===== src/rtl/output_neuron_pkg.sv =====
// Shared widths, saturation limits and FSM states for the output neuron.
// Imported by mac_sat and output_forward.
package output_neuron_pkg;

    localparam int HIDDEN_W = 10;
    localparam int WEIGHT_W = 8;
    localparam int FINAL_W  = 23;
    localparam int PROD_W   = HIDDEN_W + 1 + WEIGHT_W;
    localparam int SUM_W    = FINAL_W + 1;

    localparam logic signed [FINAL_W-1:0] FINAL_MAX =
        {1'b0, {(FINAL_W-1){1'b1}}};
    localparam logic signed [FINAL_W-1:0] FINAL_MIN =
        {1'b1, {(FINAL_W-1){1'b0}}};

    typedef enum logic [1:0] {
        S_IDLE  = 2'd0,
        S_ACCUM = 2'd1,
        S_DONE  = 2'd2
    } fwd_state_t;

    // Clamp a signed result at zero.
    function automatic logic [FINAL_W-1:0] relu(
        input logic [FINAL_W-1:0] v
    );
        return v[FINAL_W-1] ? '0 : v;
    endfunction

endpackage


===== src/rtl/mac_sat.sv =====
// Combinational multiply-accumulate with saturation to the signed final width.
// Ports: acc_i (signed acc), hidden_i (unsigned), w_i (signed), sum_o (sat sum).
module mac_sat
    import output_neuron_pkg::*;
(
    input  logic [FINAL_W-1:0]  acc_i,
    input  logic [HIDDEN_W-1:0] hidden_i,
    input  logic [WEIGHT_W-1:0] w_i,
    output logic [FINAL_W-1:0]  sum_o
);

    logic signed [PROD_W-1:0] h_ext;
    logic signed [PROD_W-1:0] w_ext;
    logic signed [PROD_W-1:0] prod;
    logic        [SUM_W-1:0]  sum;

    always_comb begin
        // Hidden value is unsigned: zero-extend; weight sign-extends.
        h_ext = {{(PROD_W-HIDDEN_W){1'b0}}, hidden_i};
        w_ext = {{(PROD_W-WEIGHT_W){w_i[WEIGHT_W-1]}}, w_i};
        prod  = h_ext * w_ext;
        sum   = {acc_i[FINAL_W-1], acc_i}
              + {{(SUM_W-PROD_W){prod[PROD_W-1]}}, prod};
        // Top two bits disagree -> result left the 23-bit range.
        if (sum[SUM_W-1] != sum[SUM_W-2]) begin
            sum_o = sum[SUM_W-1] ? FINAL_MIN : FINAL_MAX;
        end else begin
            sum_o = sum[FINAL_W-1:0];
        end
    end

endmodule


===== src/rtl/output_forward.sv =====
// Output-layer forward pass: accumulates N_HIDDEN hidden*weight beats.
// Ports: clk_i, rst_i (async low), en_i, start_i, valid_i, hidden_val_i,
//   w_i, ack_i, zero_weight_reset_i -> final_o, f_end_o, busy_o.
// Option: OUTPUT_FORWARD_RELU_EN clamps the loaded final_o at zero.
module output_forward
    import output_neuron_pkg::*;
#(
    parameter int N_HIDDEN = 4
) (
    input  logic                clk_i,
    input  logic                rst_i,
    input  logic                en_i,
    input  logic                start_i,
    input  logic                valid_i,
    input  logic [HIDDEN_W-1:0] hidden_val_i,
    input  logic [WEIGHT_W-1:0] w_i,
    input  logic                ack_i,
    input  logic                zero_weight_reset_i,
    output logic [FINAL_W-1:0]  final_o,
    output logic                f_end_o,
    output logic                busy_o
);

    localparam int CNT_W = (N_HIDDEN > 1) ? $clog2(N_HIDDEN) : 1;
    localparam logic [CNT_W-1:0] LAST = CNT_W'(N_HIDDEN - 1);

    fwd_state_t         state;
    logic [FINAL_W-1:0] acc;
    logic [CNT_W-1:0]   cnt;
    logic [FINAL_W-1:0] mac_sum;
    logic [FINAL_W-1:0] final_d;
    logic               beat;

    mac_sat u_mac (
        .acc_i    (acc),
        .hidden_i (hidden_val_i),
        .w_i      (w_i),
        .sum_o    (mac_sum)
    );

    assign beat = en_i & valid_i;

    always_comb begin
`ifdef OUTPUT_FORWARD_RELU_EN
        final_d = relu(mac_sum);
`else
        final_d = mac_sum;
`endif
    end

    always_ff @(posedge clk_i or negedge rst_i) begin
        if (!rst_i) begin
            state   <= S_IDLE;
            acc     <= '0;
            cnt     <= '0;
            final_o <= '0;
            f_end_o <= 1'b0;
            busy_o  <= 1'b0;
        end else if (zero_weight_reset_i) begin
            state   <= S_IDLE;
            acc     <= '0;
            cnt     <= '0;
            final_o <= '0;
            f_end_o <= 1'b0;
            busy_o  <= 1'b0;
        end else begin
            unique case (state)
                S_IDLE: begin
                    if (start_i && en_i) begin
                        state  <= S_ACCUM;
                        acc    <= '0;
                        cnt    <= '0;
                        busy_o <= 1'b1;
                    end
                end
                S_ACCUM: begin
                    if (beat) begin
                        acc <= mac_sum;
                        if (cnt == LAST) begin
                            state   <= S_DONE;
                            final_o <= final_d;
                            f_end_o <= 1'b1;
                            busy_o  <= 1'b0;
                        end else begin
                            cnt <= cnt + 1'b1;
                        end
                    end
                end
                S_DONE: begin
                    // start_i alongside ack_i only returns to idle.
                    if (ack_i) begin
                        state   <= S_IDLE;
                        f_end_o <= 1'b0;
                    end
                end
                default: begin
                    state   <= S_IDLE;
                    f_end_o <= 1'b0;
                    busy_o  <= 1'b0;
                end
            endcase
        end
    end

endmodule


===== config.mk =====
export PLATFORM = ihp-sg13g2
export DESIGN_NAME = output_forward
export DESIGN_NICKNAME = d
export VERILOG_FILES = /design/src/rtl/output_neuron_pkg.sv /design/src/rtl/mac_sat.sv /design/src/rtl/output_forward.sv
export SDC_FILE = /design/constraint.sdc
export NUM_CORES = 1
export LEC_CHECK = 0
export BUFFER_PORTS_ARGS = -buffer_cell sg13g2_buf_2
export CAP_MARGIN = 5
export CORE_UTILIZATION = 47
export DETAILED_ROUTE_END_ITERATION = 10
export PLACE_DENSITY = 0.61
export SLEW_MARGIN = 20
export SYNTH_ARGS = -nofsm -noshare
export SYNTH_HDL_FRONTEND = slang
export SYNTH_SLANG_ARGS = --single-unit

===== constraint.sdc =====
create_clock -name clk_i -period 5.2 [get_ports clk_i]
set_input_delay 0.52 -clock clk_i [delete_from_list [all_inputs] [get_ports clk_i]]
set_output_delay 0.52 -clock clk_i [all_outputs]
set_load 0.02 [all_outputs]

==> results.txt, run 1 <==
Status -> finished, final reports clean
IR drop worst, VDD -> 10.7 mV
Die Y -> 203 um
Max-fanout violation count -> 0
Setup TNS after final layout -> 0 ns
Htree depth -> 3
Vias in the first global route -> 7260
DRT iter0 DRCs -> 421
# resized after CTS -> 0
DP HPWL -> 21.9 mm
Synth Flop Type -> dfrbpq_1
Gp weighted congestion -> 0.500
Tightest Hold Check Type -> register to register
Cell taking the most area after synthesis -> dfrbpq_1
Worst slew pin tran -> 0.421 ns
Leakage -> 940 nW
Reg-to-reg startpoint -> acc[5]$_DFFE_PN0P_
Cells along the critical path -> buf_2, buf_1, buf_1, nand2_1, xnor2_1, xnor2_1, xnor2_1, xnor2_1, xnor2_1, o21ai_1, a221oi_1, nor2b_1, nor3_1, o21ai_1, nand4_1, a221oi_1, a21oi_2, o21ai_1, and2_1, buf_1, nand2b_2, buf_1, o21ai_1
Syn nets -> 1143
Metal3 GRT Util -> 0.131
Reg-to-reg setup timing slack -> 1.38 ns
Post-route design area -> 13500 um2
Sw frac -> 0.411
RSZ-0062 raised after global routing -> no
Metal2 Use GR -> 0.223
Yosys reg bits -> 52
Ranking of synthesized cells by area -> dfrbpq_1 19%, xnor2_1 11%, nand2_1 8.5%
Cells after synthesis -> 1118
Reg clk slew, reported paths -> 0.03 ns
Post-CTS Setup Inserts -> 0
Worst Path Max Fanout -> 8
Final worst-path cycle share -> 0.841
I/O Buffers -> 49
Floorplan row count -> 44
Critical path arrival -> 4.41 ns
Final hold vios -> 0
Nets -> 1189
Syn Std Cell Area -> 13300 um2
R2R depth -> 20
Pin count of the biggest net entering global routing -> 9
Worst path top cell family by delay -> compound AO/OA/AOI/OAI gates
Worst Skew -> 0.00258 ns
Syn. warnings -> 1
Min Tclk post-route -> 4.37 ns
Data required, critical path -> 5.24 ns
Initial antenna violation count -> 0
Die Wd -> 203 um
Clock power share -> 0.105
Pre-antenna DRT Iters -> 5
I/O pin count -> 50
Crit-path slowest cell -> a221oi_1
Global-route wire length before repair -> 43.5 mm
Worst Setup SP -> w_i[1]
CTS buffer count -> 9
Via-per-instance ratio -> 6.25
Sw power -> 0.000895 W
Pint -> 0.00128 W
Worst Path Buf+Inv -> 5
Rel. slew slack -> 0.832
Setup-failing EPs final -> 0
GRT Total Usage -> 0.0858
Gate power share -> 0.581
DRT antenna net count -> 0
Busiest metal layer after global routing -> Metal2
Routed wire length -> 26.4 mm
Top-count cell post-synth -> nand2_1
Overflow after GRT -> 0
N_diodes -> 0
CTS tree -> built
Fmax -> 0.229 GHz
CP most frequent cell -> xnor2_1
Max Cap Viol -> 0
Synth cell types -> 34
Drt wl/cell -> 22.7 um
Hold-fix buffers, CTS -> 0
Synthesis-to-layout area growth -> 1.90%
Clk root buf -> buf_8
WHS Endpoint -> busy_o$_DFFE_PN0P_
Core area -> 27900 um2
Synth top area share -> 0.192
Worst Setup Start Kind -> input pin
# Taps -> 0
Type of the worst setup path -> input pin to register
Top cells by count, synth -> 155 x nand2_1, 117 x o21ai_1, 105 x xnor2_1, 81 x a21oi_1, 62 x inv_1
DP Area -> 13300 um2
Number of remaining DRC errors -> 0
Fraction of layout cells with a size suffix above 1 -> 0.0583
Crit. End Element -> register
Clock Latency Late Sink -> 0.17 ns
Initial Util -> 0.476
Mean Syn Cell Area -> 11.9 um2
Pwr/cell area -> 161 nW/um2
Reg power frac -> 0.314
CP peak stage delay -> 0.39 ns
HP Start -> busy_o$_DFFE_PN0P_
CTS sink cnt -> 52
Sequential element share of the synthesized area -> 0.192
Worst hold path depth -> 2
Metal4 Track Usage GR -> 0
R2R Path End -> acc[1]$_DFFE_PN0P_
Vias -> 7293
Longest Clk Path Bufs -> 2
DIE AREA -> 41200 um2
Max Slew Vio Count -> 0
-- worst max-delay path by stage --
stage	end	slack [ns]	cells after the start
floorplan	acc[6]$_DFFE_PN0P_	1.70	22
global placement	acc[2]$_DFFE_PN0P_	0.73	23
detailed placement	acc[1]$_DFFE_PN0P_	0.63	23
CTS	acc[1]$_DFFE_PN0P_	0.82	23
global route	acc[1]$_DFFE_PN0P_	0.28	23
finish	acc[1]$_DFFE_PN0P_	0.83	23
-- per-layer routing --
| metal | share of wire | up-vias | routed length (um) |
|---|---|---|---|
| Metal5 | 0 | - | 0 |
| Metal4 | 0.020 | 0 | 520 |
| Metal3 | 0.43 | 98 | 11300 |
| Metal2 | 0.55 | 3294 | 14600 |
| Metal1 | - | 3901 | - |
-- flip-flops by register name (all words and copies together) (netlist names) --
name	flops
cnt	2
acc	23
f_end_o	1
final_o	23
busy_o	1
state	2
-- cell type report --
cell class	instances	area (um2)
clock buffers	9	212
clock inverters	4	21.8
flip-flops and latches	52	2550
inverters	62	337
multi-input cells	913	9400
repair buffers	126	1000
fillers	1764	14300
-- tightest hold or removal path: stages (launching register included) --
cell      delay [ns]
dfrbpq_1        0.18
a21oi_1         0.05
a21oi_1         0.03
-- power by group through the flow --
stage / Clock, W / Sequential [W] / Combinational, W
3_3_place_gp: 0 / 0.000691 / 0.00125
6_report: 0.000228 / 0.000684 / 0.00126
2_1_floorplan: 0 / 0.000696 / 0.000974
4_1_cts: 0.000232 / 0.000685 / 0.00127
5_1_grt: 0.000246 / 0.000691 / 0.00141
3_5_place_dp: 0 / 0.000690 / 0.00126
-- placed cells by master (no fill, tap or decap), types with 9 or more instances in the layout --
master    synthesis  layout
a21o_1           37      37
buf_2            17      49
dfrbpq_1         52      52
buf_8            14       9
o21ai_1         117     117
inv_1            62      66
xnor2_1         105     105
nand2b_1         27      27
nand2_1         155     155
buf_1            51      77
nand4_1          18      18
nor3_1           19      19
and2_1           31      31
nor2_1           57      57
a221oi_1         18      18
mux2_1            9       9
a21oi_1          81      81
nand3_1          35      35
xor2_1           60      60
nor2b_1          25      25
or3_1            11      11
a22oi_1          53      53
or2_1            22      22
and3_1           11      11
-- kinds of logic after synthesis --
kind of cell           share of synthesized area
XOR/XNOR                                   0.180
buffers and inverters                     0.0997
flip-flops                                 0.192
AND/OR/NAND/NOR                            0.278
AO/OA/AOI/OAI                              0.238
multiplexers                              0.0123
-- through the flow --
step / setup slack, ns / utilization / total power, W / instances / hold slack [ns]
3_3_place_gp: 0.735 / 0.477 / 0.00194 / 1153 / 0.275
6_report: 0.828 / 0.485 / 0.00218 / 1166 / 0.286
2_1_floorplan: 1.70 / - / 0.00167 / 1118 / 0.300
4_1_cts: 0.820 / 0.485 / 0.00218 / 1166 / 0.288
5_1_grt: 0.278 / 0.485 / 0.00235 / 1166 / 0.308
3_5_place_dp: 0.633 / 0.477 / 0.00195 / 1153 / 0.278
Note: power is estimated with default switching activity, not from simulation.
==> run 2: changes to the inputs <==
==> constraint.sdc (replaced) <==
create_clock -name clk_i -period 4.1 [get_ports clk_i]
set_input_delay 0.41 -clock clk_i [delete_from_list [all_inputs] [get_ports clk_i]]
set_output_delay 0.41 -clock clk_i [all_outputs]
set_load 0.02 [all_outputs]
==> results.txt, run 2 (same netlist as run 1, synthesis figures left out) <==
Worst slew pin tran -> 0.383 ns (-0.0372 ns)
IR drop worst, VDD -> 8.69 mV (-19%)
Tightest Hold Check Type -> register to register
Critical path arrival -> 3.82 ns (-0.59 ns)
Core area -> 27900 um2 (unchanged)
Max Cap Viol -> 0 (unchanged)
Worst Path Max Fanout -> 8 (unchanged)
Via-per-instance ratio -> 6.21 (-0.65%)
Fmax -> 0.264 GHz
PnR worst setup slack -> 0.319 ns (-0.509 ns)
Nets -> 1210 (+1.8%)
Worst Setup Start Kind -> input pin
Leakage -> 927 nW (-1.3%)
Cells along the critical path -> buf_2, buf_1, buf_1, buf_1, nand2_1, xnor2_1, xnor2_1, o21ai_1, a21oi_2, nand2b_1, xor2_1, a21oi_1, xor2_1, and3_1, and4_1, and3_1, a221oi_1, buf_2, and3_1, o21ai_1, and2_1, buf_1, nand2_1, a22oi_1
Drt wl/cell -> 22.1 um (-2.6%)
Type of the worst setup path -> input pin to register
GRT Total Usage -> 0.0846 (-0.00125)
Vias -> 7376 (+1.1%)
Hold-fix buffers, CTS -> 0 (unchanged)
Final Power -> 0.00276 W (+27%)
Rel. slew slack -> 0.847 (+0.0148)
Final hold vios -> 0 (unchanged)
Die Wd -> 203 um (unchanged)
Floorplan row count -> 44 (unchanged)
I/O Buffers -> 49 (unchanged)
CP peak stage delay -> 0.21 ns (-0.18 ns)
Fraction of layout cells with a size suffix above 1 -> 0.0691 (+0.0108)
DRT antenna net count -> 0 (unchanged)
Final design utilization -> 0.493 (+0.00794)
Pre-antenna DRT Iters -> 4 (-1)
Pin count of the biggest net entering global routing -> 9 (unchanged)
Htree depth -> 3 (unchanged)
Routed wire length -> 26.2 mm (-0.88%)
Final worst-path cycle share -> 0.922
Commonest non-fill, non-tap cell in the layout -> nand2_1
DIE AREA -> 41200 um2 (unchanged)
Global-route wire length before repair -> 42.8 mm (-1.6%)
I/O pin count -> 50 (unchanged)
DRT iter0 DRCs -> 400 (-5.0%)
CTS sink cnt -> 52 (unchanged)
Status -> finished, final reports clean
Data required, critical path -> 4.14 ns (-1.10 ns)
Largest regs -> acc: 23 flops, final_o: 23 flops
# Taps -> 0 (unchanged)
Worst Path Buf+Inv -> 6 (+1)
Min Tclk post-route -> 3.78 ns
Pwr/cell area -> 201 nW/um2 (+25%)
Longest Clk Path Bufs -> 2 (unchanged)
Clk root buf -> buf_8
Setup-failing EPs final -> 0 (unchanged)
CTS buffer count -> 9 (unchanged)
Overflow after GRT -> 0 (unchanged)
Max-fanout violation count -> 0 (unchanged)
CP most frequent cell -> buf_1
Reg clk slew, reported paths -> 0.03 ns (about the same)
Register area -> 2550 um2 (unchanged)
Number of fill cells -> 1768 (+0.23%)
N_diodes -> 0 (unchanged)
Area of the multi-input gates -> 9420 um2 (+0.14%)
Synthesis-to-layout area growth -> 3.57%
Gp weighted congestion -> 0.482 (-3.6%)
Crit. End Element -> register
Post-place setup slack -> 0.0509 ns (-0.582 ns)
Vias in the first global route -> 7238 (-0.30%)
Clock Latency Late Sink -> 0.18 ns (about the same)
DP HPWL -> 21.8 mm (-0.81%)
Number of remaining DRC errors -> 0 (unchanged)
Crit-path slowest cell -> o21ai_1
Max Slew Vio Count -> 0 (unchanged)
Die Y -> 203 um (unchanged)
Worst Skew -> 0.00307 ns (+0.000485 ns)
Initial antenna violation count -> 0 (unchanged)
Reg-to-reg setup timing slack -> 0.71 ns (-0.67 ns)
Leading cell types in the layout, fill and taps excluded -> 155 x nand2_1, 117 x o21ai_1, 105 x xnor2_1
CTS tree -> built
Initial Util -> 0.476 (unchanged)
Worst path top cell family by delay -> simple AND/OR/NAND/NOR gates
==> run 2: cell types whose count changed in the layout (fill, tap and decap cells not counted) <==
cell,change
a21oi_1,-1
a21oi_2,+1
buf_1,+9
buf_2,+9
buf_4,+1
buf_8,+2
nor3_1,-1
nor3_2,+1
==> run 2: worst reg2reg max path, stage by stage (launching register included) <==
cell,delay [ns]
dfrbpq_1,0.29
xor2_1,0.20
xor2_1,0.24
xor2_1,0.22
and2_1,0.19
nand3b_1,0.17
a221oi_1,0.25
a22oi_1,0.18
a21o_2,0.19
or3_1,0.16
nand4_1,0.09
a221oi_1,0.10
buf_2,0.13
and3_1,0.11
o21ai_1,0.18
and2_1,0.18
buf_1,0.19
nand2_1,0.09
a22oi_1,0.10
==> run 2: report_power, final <==
part	internal, W	switching (W)
registers	0.000815	0.0000504
logic	0.000659	0.000947
clock network	0.000164	0.000121
total	0.00164	0.00112
==> run 2: area by class of cell <==
cell class | count | share of cell area
Multi-Input combinational cell | 913 | 0.685
Sequential cell | 52 | 0.185
Timing Repair Buffer | 147 | 0.0882
Inverter | 62 | 0.0245
Clock buffer | 9 | 0.0154
Clock inverter | 4 | 0.00158
==> run 2: final timing paths <==
check                                   start                 endpoint  depth (start not counted)
min                        busy_o$_DFFE_PN0P_       busy_o$_DFFE_PN0P_                          2
min reg2reg                busy_o$_DFFE_PN0P_       busy_o$_DFFE_PN0P_                          2
max in group asynchronous               rst_i       acc[4]$_DFFE_PN0P_                          5
max                                    w_i[5]  final_o[14]$_DFFE_PN0P_                         24
min in group asynchronous               rst_i      acc[19]$_DFFE_PN0P_                          1
max reg2reg                acc[2]$_DFFE_PN0P_  final_o[14]$_DFFE_PN0P_                         18
==> run 2: routing by layer <==
metal | wire length [um] | global-route usage | up-vias
Metal1 | - | - | 3948
Metal2 | 13900 | 0.209 | 3321
Metal3 | 11700 | 0.136 | 107
Metal4 | 583 | 0.000649 | 0
Metal5 | 0 | 0 | -
==> run 2: timing repair <==
action,CTS,global route
endpoints found under the hold margin,0,0
setup endpoints to repair,0,41
gates resized for setup,0,2
setup buffers,0,2
==> run 2: stage by stage <==
stage	cell area [um2]	hold slack (ns)	TNS, ns	std cells
floorplan	13300	0.300	0	1118
global placement	13500	0.277	0	1172
detailed placement	13500	0.284	0	1172
CTS	13700	0.292	0	1185
global route	13700	0.302	-0.0537	1187
finish	13700	0.290	0	1187
==> run 3: changes to the inputs <==
--- a/config.mk
+++ b/config.mk
@@ -13,4 +13,5 @@
 export SLEW_MARGIN = 20
 export SYNTH_ARGS = -nofsm -noshare
 export SYNTH_HDL_FRONTEND = slang
+export SYNTH_HIERARCHICAL = 1
 export SYNTH_SLANG_ARGS = --single-unit
==> results.txt, run 3 <==
Drt wl/cell -> 22.6 um (+2.4%)
Cells along the critical path -> buf_2, buf_2, nand2b_1, mux2_1, mux2_1, a21oi_1, o21ai_1, and4_1, nor4_2, xor2_1, xor2_1, o21ai_1, nand3_1, a221oi_1, o21ai_1, a21o_1, and2_1, o21ai_1, buf_1, nand3_1, buf_2, o21ai_1, and3_1, mux2_1
Sw frac -> 0.381 (-0.0248)
Worst hold path depth -> 2 (unchanged)
Max Slew Vio Count -> 0 (unchanged)
Pre-antenna DRT Iters -> 5 (+1)
Critical Path Stages -> 24 (unchanged)
Top-count cell post-synth -> xnor2_1
Leakage -> 917 nW (-1.2%)
Yosys reg bits -> 52 (unchanged)
DIE AREA -> 42300 um2 (+2.6%)
Initial Util -> 0.484 (+0.00778)
Fraction of layout cells with a size suffix above 1 -> 0.0868 (+0.0177)
DP HPWL -> 21.8 mm (+0.10%)
Fmax -> 0.264 GHz (about the same)
Crit. End Element -> register
Worst path top cell family by delay -> compound AO/OA/AOI/OAI gates
Pint -> 0.00143 W (-12%)
Rel. slew slack -> 0.862 (+0.0151)
Vias -> 7412 (+0.49%)
I/O pin count -> 50 (unchanged)
Type of the worst setup path -> input pin to register
Syn nets -> 1105 (-3.3%)
CP peak stage delay -> 0.20 ns (about the same)
Reg clk slew, reported paths -> 0.03 ns (about the same)
Ranking of synthesized cells by area -> dfrbpq_1 19%, xnor2_1 13%, mux2_1 7.2%
Worst Skew -> 0.00403 ns (+0.000957 ns)
Max Cap Viol -> 0 (unchanged)
Tightest Hold Check Type -> register to register
CTS tree -> built
Pwr/cell area -> 161 nW/um2 (-20%)
Gate power share -> 0.569 (-0.014)
CP most frequent cell -> o21ai_1
Crit-path slowest cell -> xor2_1
Global-route wire length before repair -> 43.8 mm (+2.3%)
Sw power -> 0.000883 W (-21%)
Largest regs -> acc: 23 flops, final_o: 23 flops
Nets -> 1221 (+0.91%)
N_diodes -> 0 (unchanged)
Overflow after GRT -> 0 (unchanged)
Core area -> 28300 um2 (+1.4%)
CTS buffer count -> 9 (unchanged)
Post-place setup slack -> -0.0452 ns (-0.0961 ns)
Commonest non-fill, non-tap cell in the layout -> xnor2_1
# Taps -> 0 (unchanged)
Setup TNS after final layout -> 0 ns (unchanged)
Longest Clk Path Bufs -> 2 (unchanged)
Cell count after placement -> 1155 (-1.5%)
Post-Layout Cell Count -> 1198 (+0.93%)
Worst slew pin tran -> 0.345 ns (-0.0380 ns)
Leading cell types in the layout, fill and taps excluded -> 122 x xnor2_1, 116 x buf_1, 116 x nand2_1
Worst Setup Start Kind -> input pin
R2R depth -> 20 (+2)
Vias in the first global route -> 7298 (+0.83%)
Worst Path Max Fanout -> 7 (-1)
Worst Path Buf+Inv -> 4 (-2)
Cell taking the most area after synthesis -> dfrbpq_1
Cells after synthesis -> 1080 (-3.4%)
DRT iter0 DRCs -> 367 (-8.3%)
Die Wd -> 206 um (+1.3%)
CTS sink cnt -> 52 (unchanged)
Syn. warnings -> 4 (+3)
Routed wire length -> 27.1 mm (+3.4%)
I/O Buffers -> 49 (unchanged)
Final hold vios -> 0 (unchanged)
Number of remaining DRC errors -> 0 (unchanged)
Pin count of the biggest net entering global routing -> 9 (unchanged)
Via-per-instance ratio -> 6.19 (-0.43%)
Clock Latency Late Sink -> 0.18 ns (about the same)
PnR worst setup slack -> 0.316 ns (-0.00337 ns)
Syn Std Cell Area -> 13700 um2 (+3.1%)
Synthesis-to-layout area growth -> 4.96%
Hold-fix buffers, CTS -> 0 (unchanged)
Synth cell types -> 36 (+5.9%)
Initial antenna violation count -> 0 (unchanged)
Max-fanout violation count -> 0 (unchanged)
Min Tclk post-route -> 3.78 ns (+0.00337 ns)
Synth Flop Type -> dfrbpq_1
GRT Total Usage -> 0.0850 (+0.000441)
Status -> finished, final reports clean
Gp weighted congestion -> 0.478 (-0.77%)
Floorplan row count -> 44 (unchanged)
Synth top area share -> 0.186 (-0.00577)
Final worst-path cycle share -> 0.923 (about the same)
IR drop worst, VDD -> 7.51 mV (-14%)
Critical path arrival -> 3.85 ns (+0.03 ns)
Top cells by count, synth -> 122 x xnor2_1, 117 x nand2_1, 93 x o21ai_1, 79 x nor2b_1, 72 x a21oi_1
Clk root buf -> buf_8
Die Y -> 206 um (+1.3%)
Sequential element share of the synthesized area -> 0.186 (-0.00577)
Data required, critical path -> 4.16 ns (+0.02 ns)
Reg power frac -> 0.306 (-0.008)
Mean Syn Cell Area -> 12.7 um2 (+6.7%)
Clock power share -> 0.125 (+0.021)
Htree depth -> 3 (unchanged)
DRT antenna net count -> 0 (unchanged)
Setup-failing EPs final -> 0 (unchanged)
## run 3: changes by cell type after synthesis, sizes merged, moves of 13 or more
cell / change
a21o: -20
a22oi: -26
and3: +18
buf: -13
inv: -27
mux2: +49
nand2: -38
nor2b: +55
o21ai: -24
xnor2: +17
xor2: -16
## run 3: path summary, 6_finish.rpt
kind	from	to	slack [ns]
worst min-delay path	f_end_o$_DFFE_PN0P_	f_end_o$_DFFE_PN0P_	0.31
min in group asynchronous	rst_i	busy_o$_DFFE_PN0P_	0.45
worst min register to register	f_end_o$_DFFE_PN0P_	f_end_o$_DFFE_PN0P_	0.31
worst max-delay path	w_i[7]	acc[14]$_DFFE_PN0P_	0.32
worst max register to register	acc[8]$_DFFE_PN0P_	acc[14]$_DFFE_PN0P_	0.66
max in group asynchronous	rst_i	acc[18]$_DFFE_PN0P_	2.57
## run 3: layer usage
layer,share of wire,wire length (um),global-route usage
Metal2,0.53,14500,0.212
Metal3,0.44,11800,0.136
Metal4,0.028,766,0
Metal5,0,0,0
## run 3: cell families (layout without fill, tap and decap cells)
logic type / after synthesis / count (layout) / synth area share
AO/OA/AOI/OAI: 235 / 235 / 0.174
XOR/XNOR: 166 / 166 / 0.176
buffers and inverters: 113 / 231 / 0.0910
flip-flops: 52 / 52 / 0.186
multiplexers: 58 / 58 / 0.0774
AND/OR/NAND/NOR: 456 / 456 / 0.295
## run 3: repair_timing
item,in CTS,in global routing
endpoints found under the setup margin,0,44
setup buffers,0,30
gates resized for setup,0,14
## run 3: power groups by stage
stage	logic, W	registers, W	clock network (W)
after floorplan	0.00103	0.000712	0
after global placement	0.00126	0.000716	0
after detailed placement	0.00126	0.000716	0
after CTS	0.00127	0.000709	0.000296
after global routing	0.00146	0.000710	0.000312
final	0.00132	0.000709	0.000290
## run 3: cell type report
| class | instances | area, um2 |
|---|---|---|
| clock inverters | 4 | 21.8 |
| repair buffers | 183 | 1460 |
| clock buffers | 9 | 212 |
| multi-input cells | 915 | 9930 |
| inverters | 35 | 191 |
| flip-flops and latches | 52 | 2550 |
| fillers | 1765 | 13900 |
## run 3: through the flow
stage | util | instance area, um2 | total power, W | hold WS [ns]
after floorplan | - | 13700 | 0.00174 | 0.298
after global placement | 0.490 | 13800 | 0.00198 | 0.301
after detailed placement | 0.490 | 13800 | 0.00197 | 0.300
after CTS | 0.498 | 14100 | 0.00228 | 0.314
after global routing | 0.508 | 14400 | 0.00248 | 0.332
final | 0.508 | 14400 | 0.00232 | 0.308
## run 3: tightest hold or removal path: stages, from the launching register on
cell,delay (ns)
dfrbpq_1,0.18
inv_1,0.03
a221oi_1,0.06
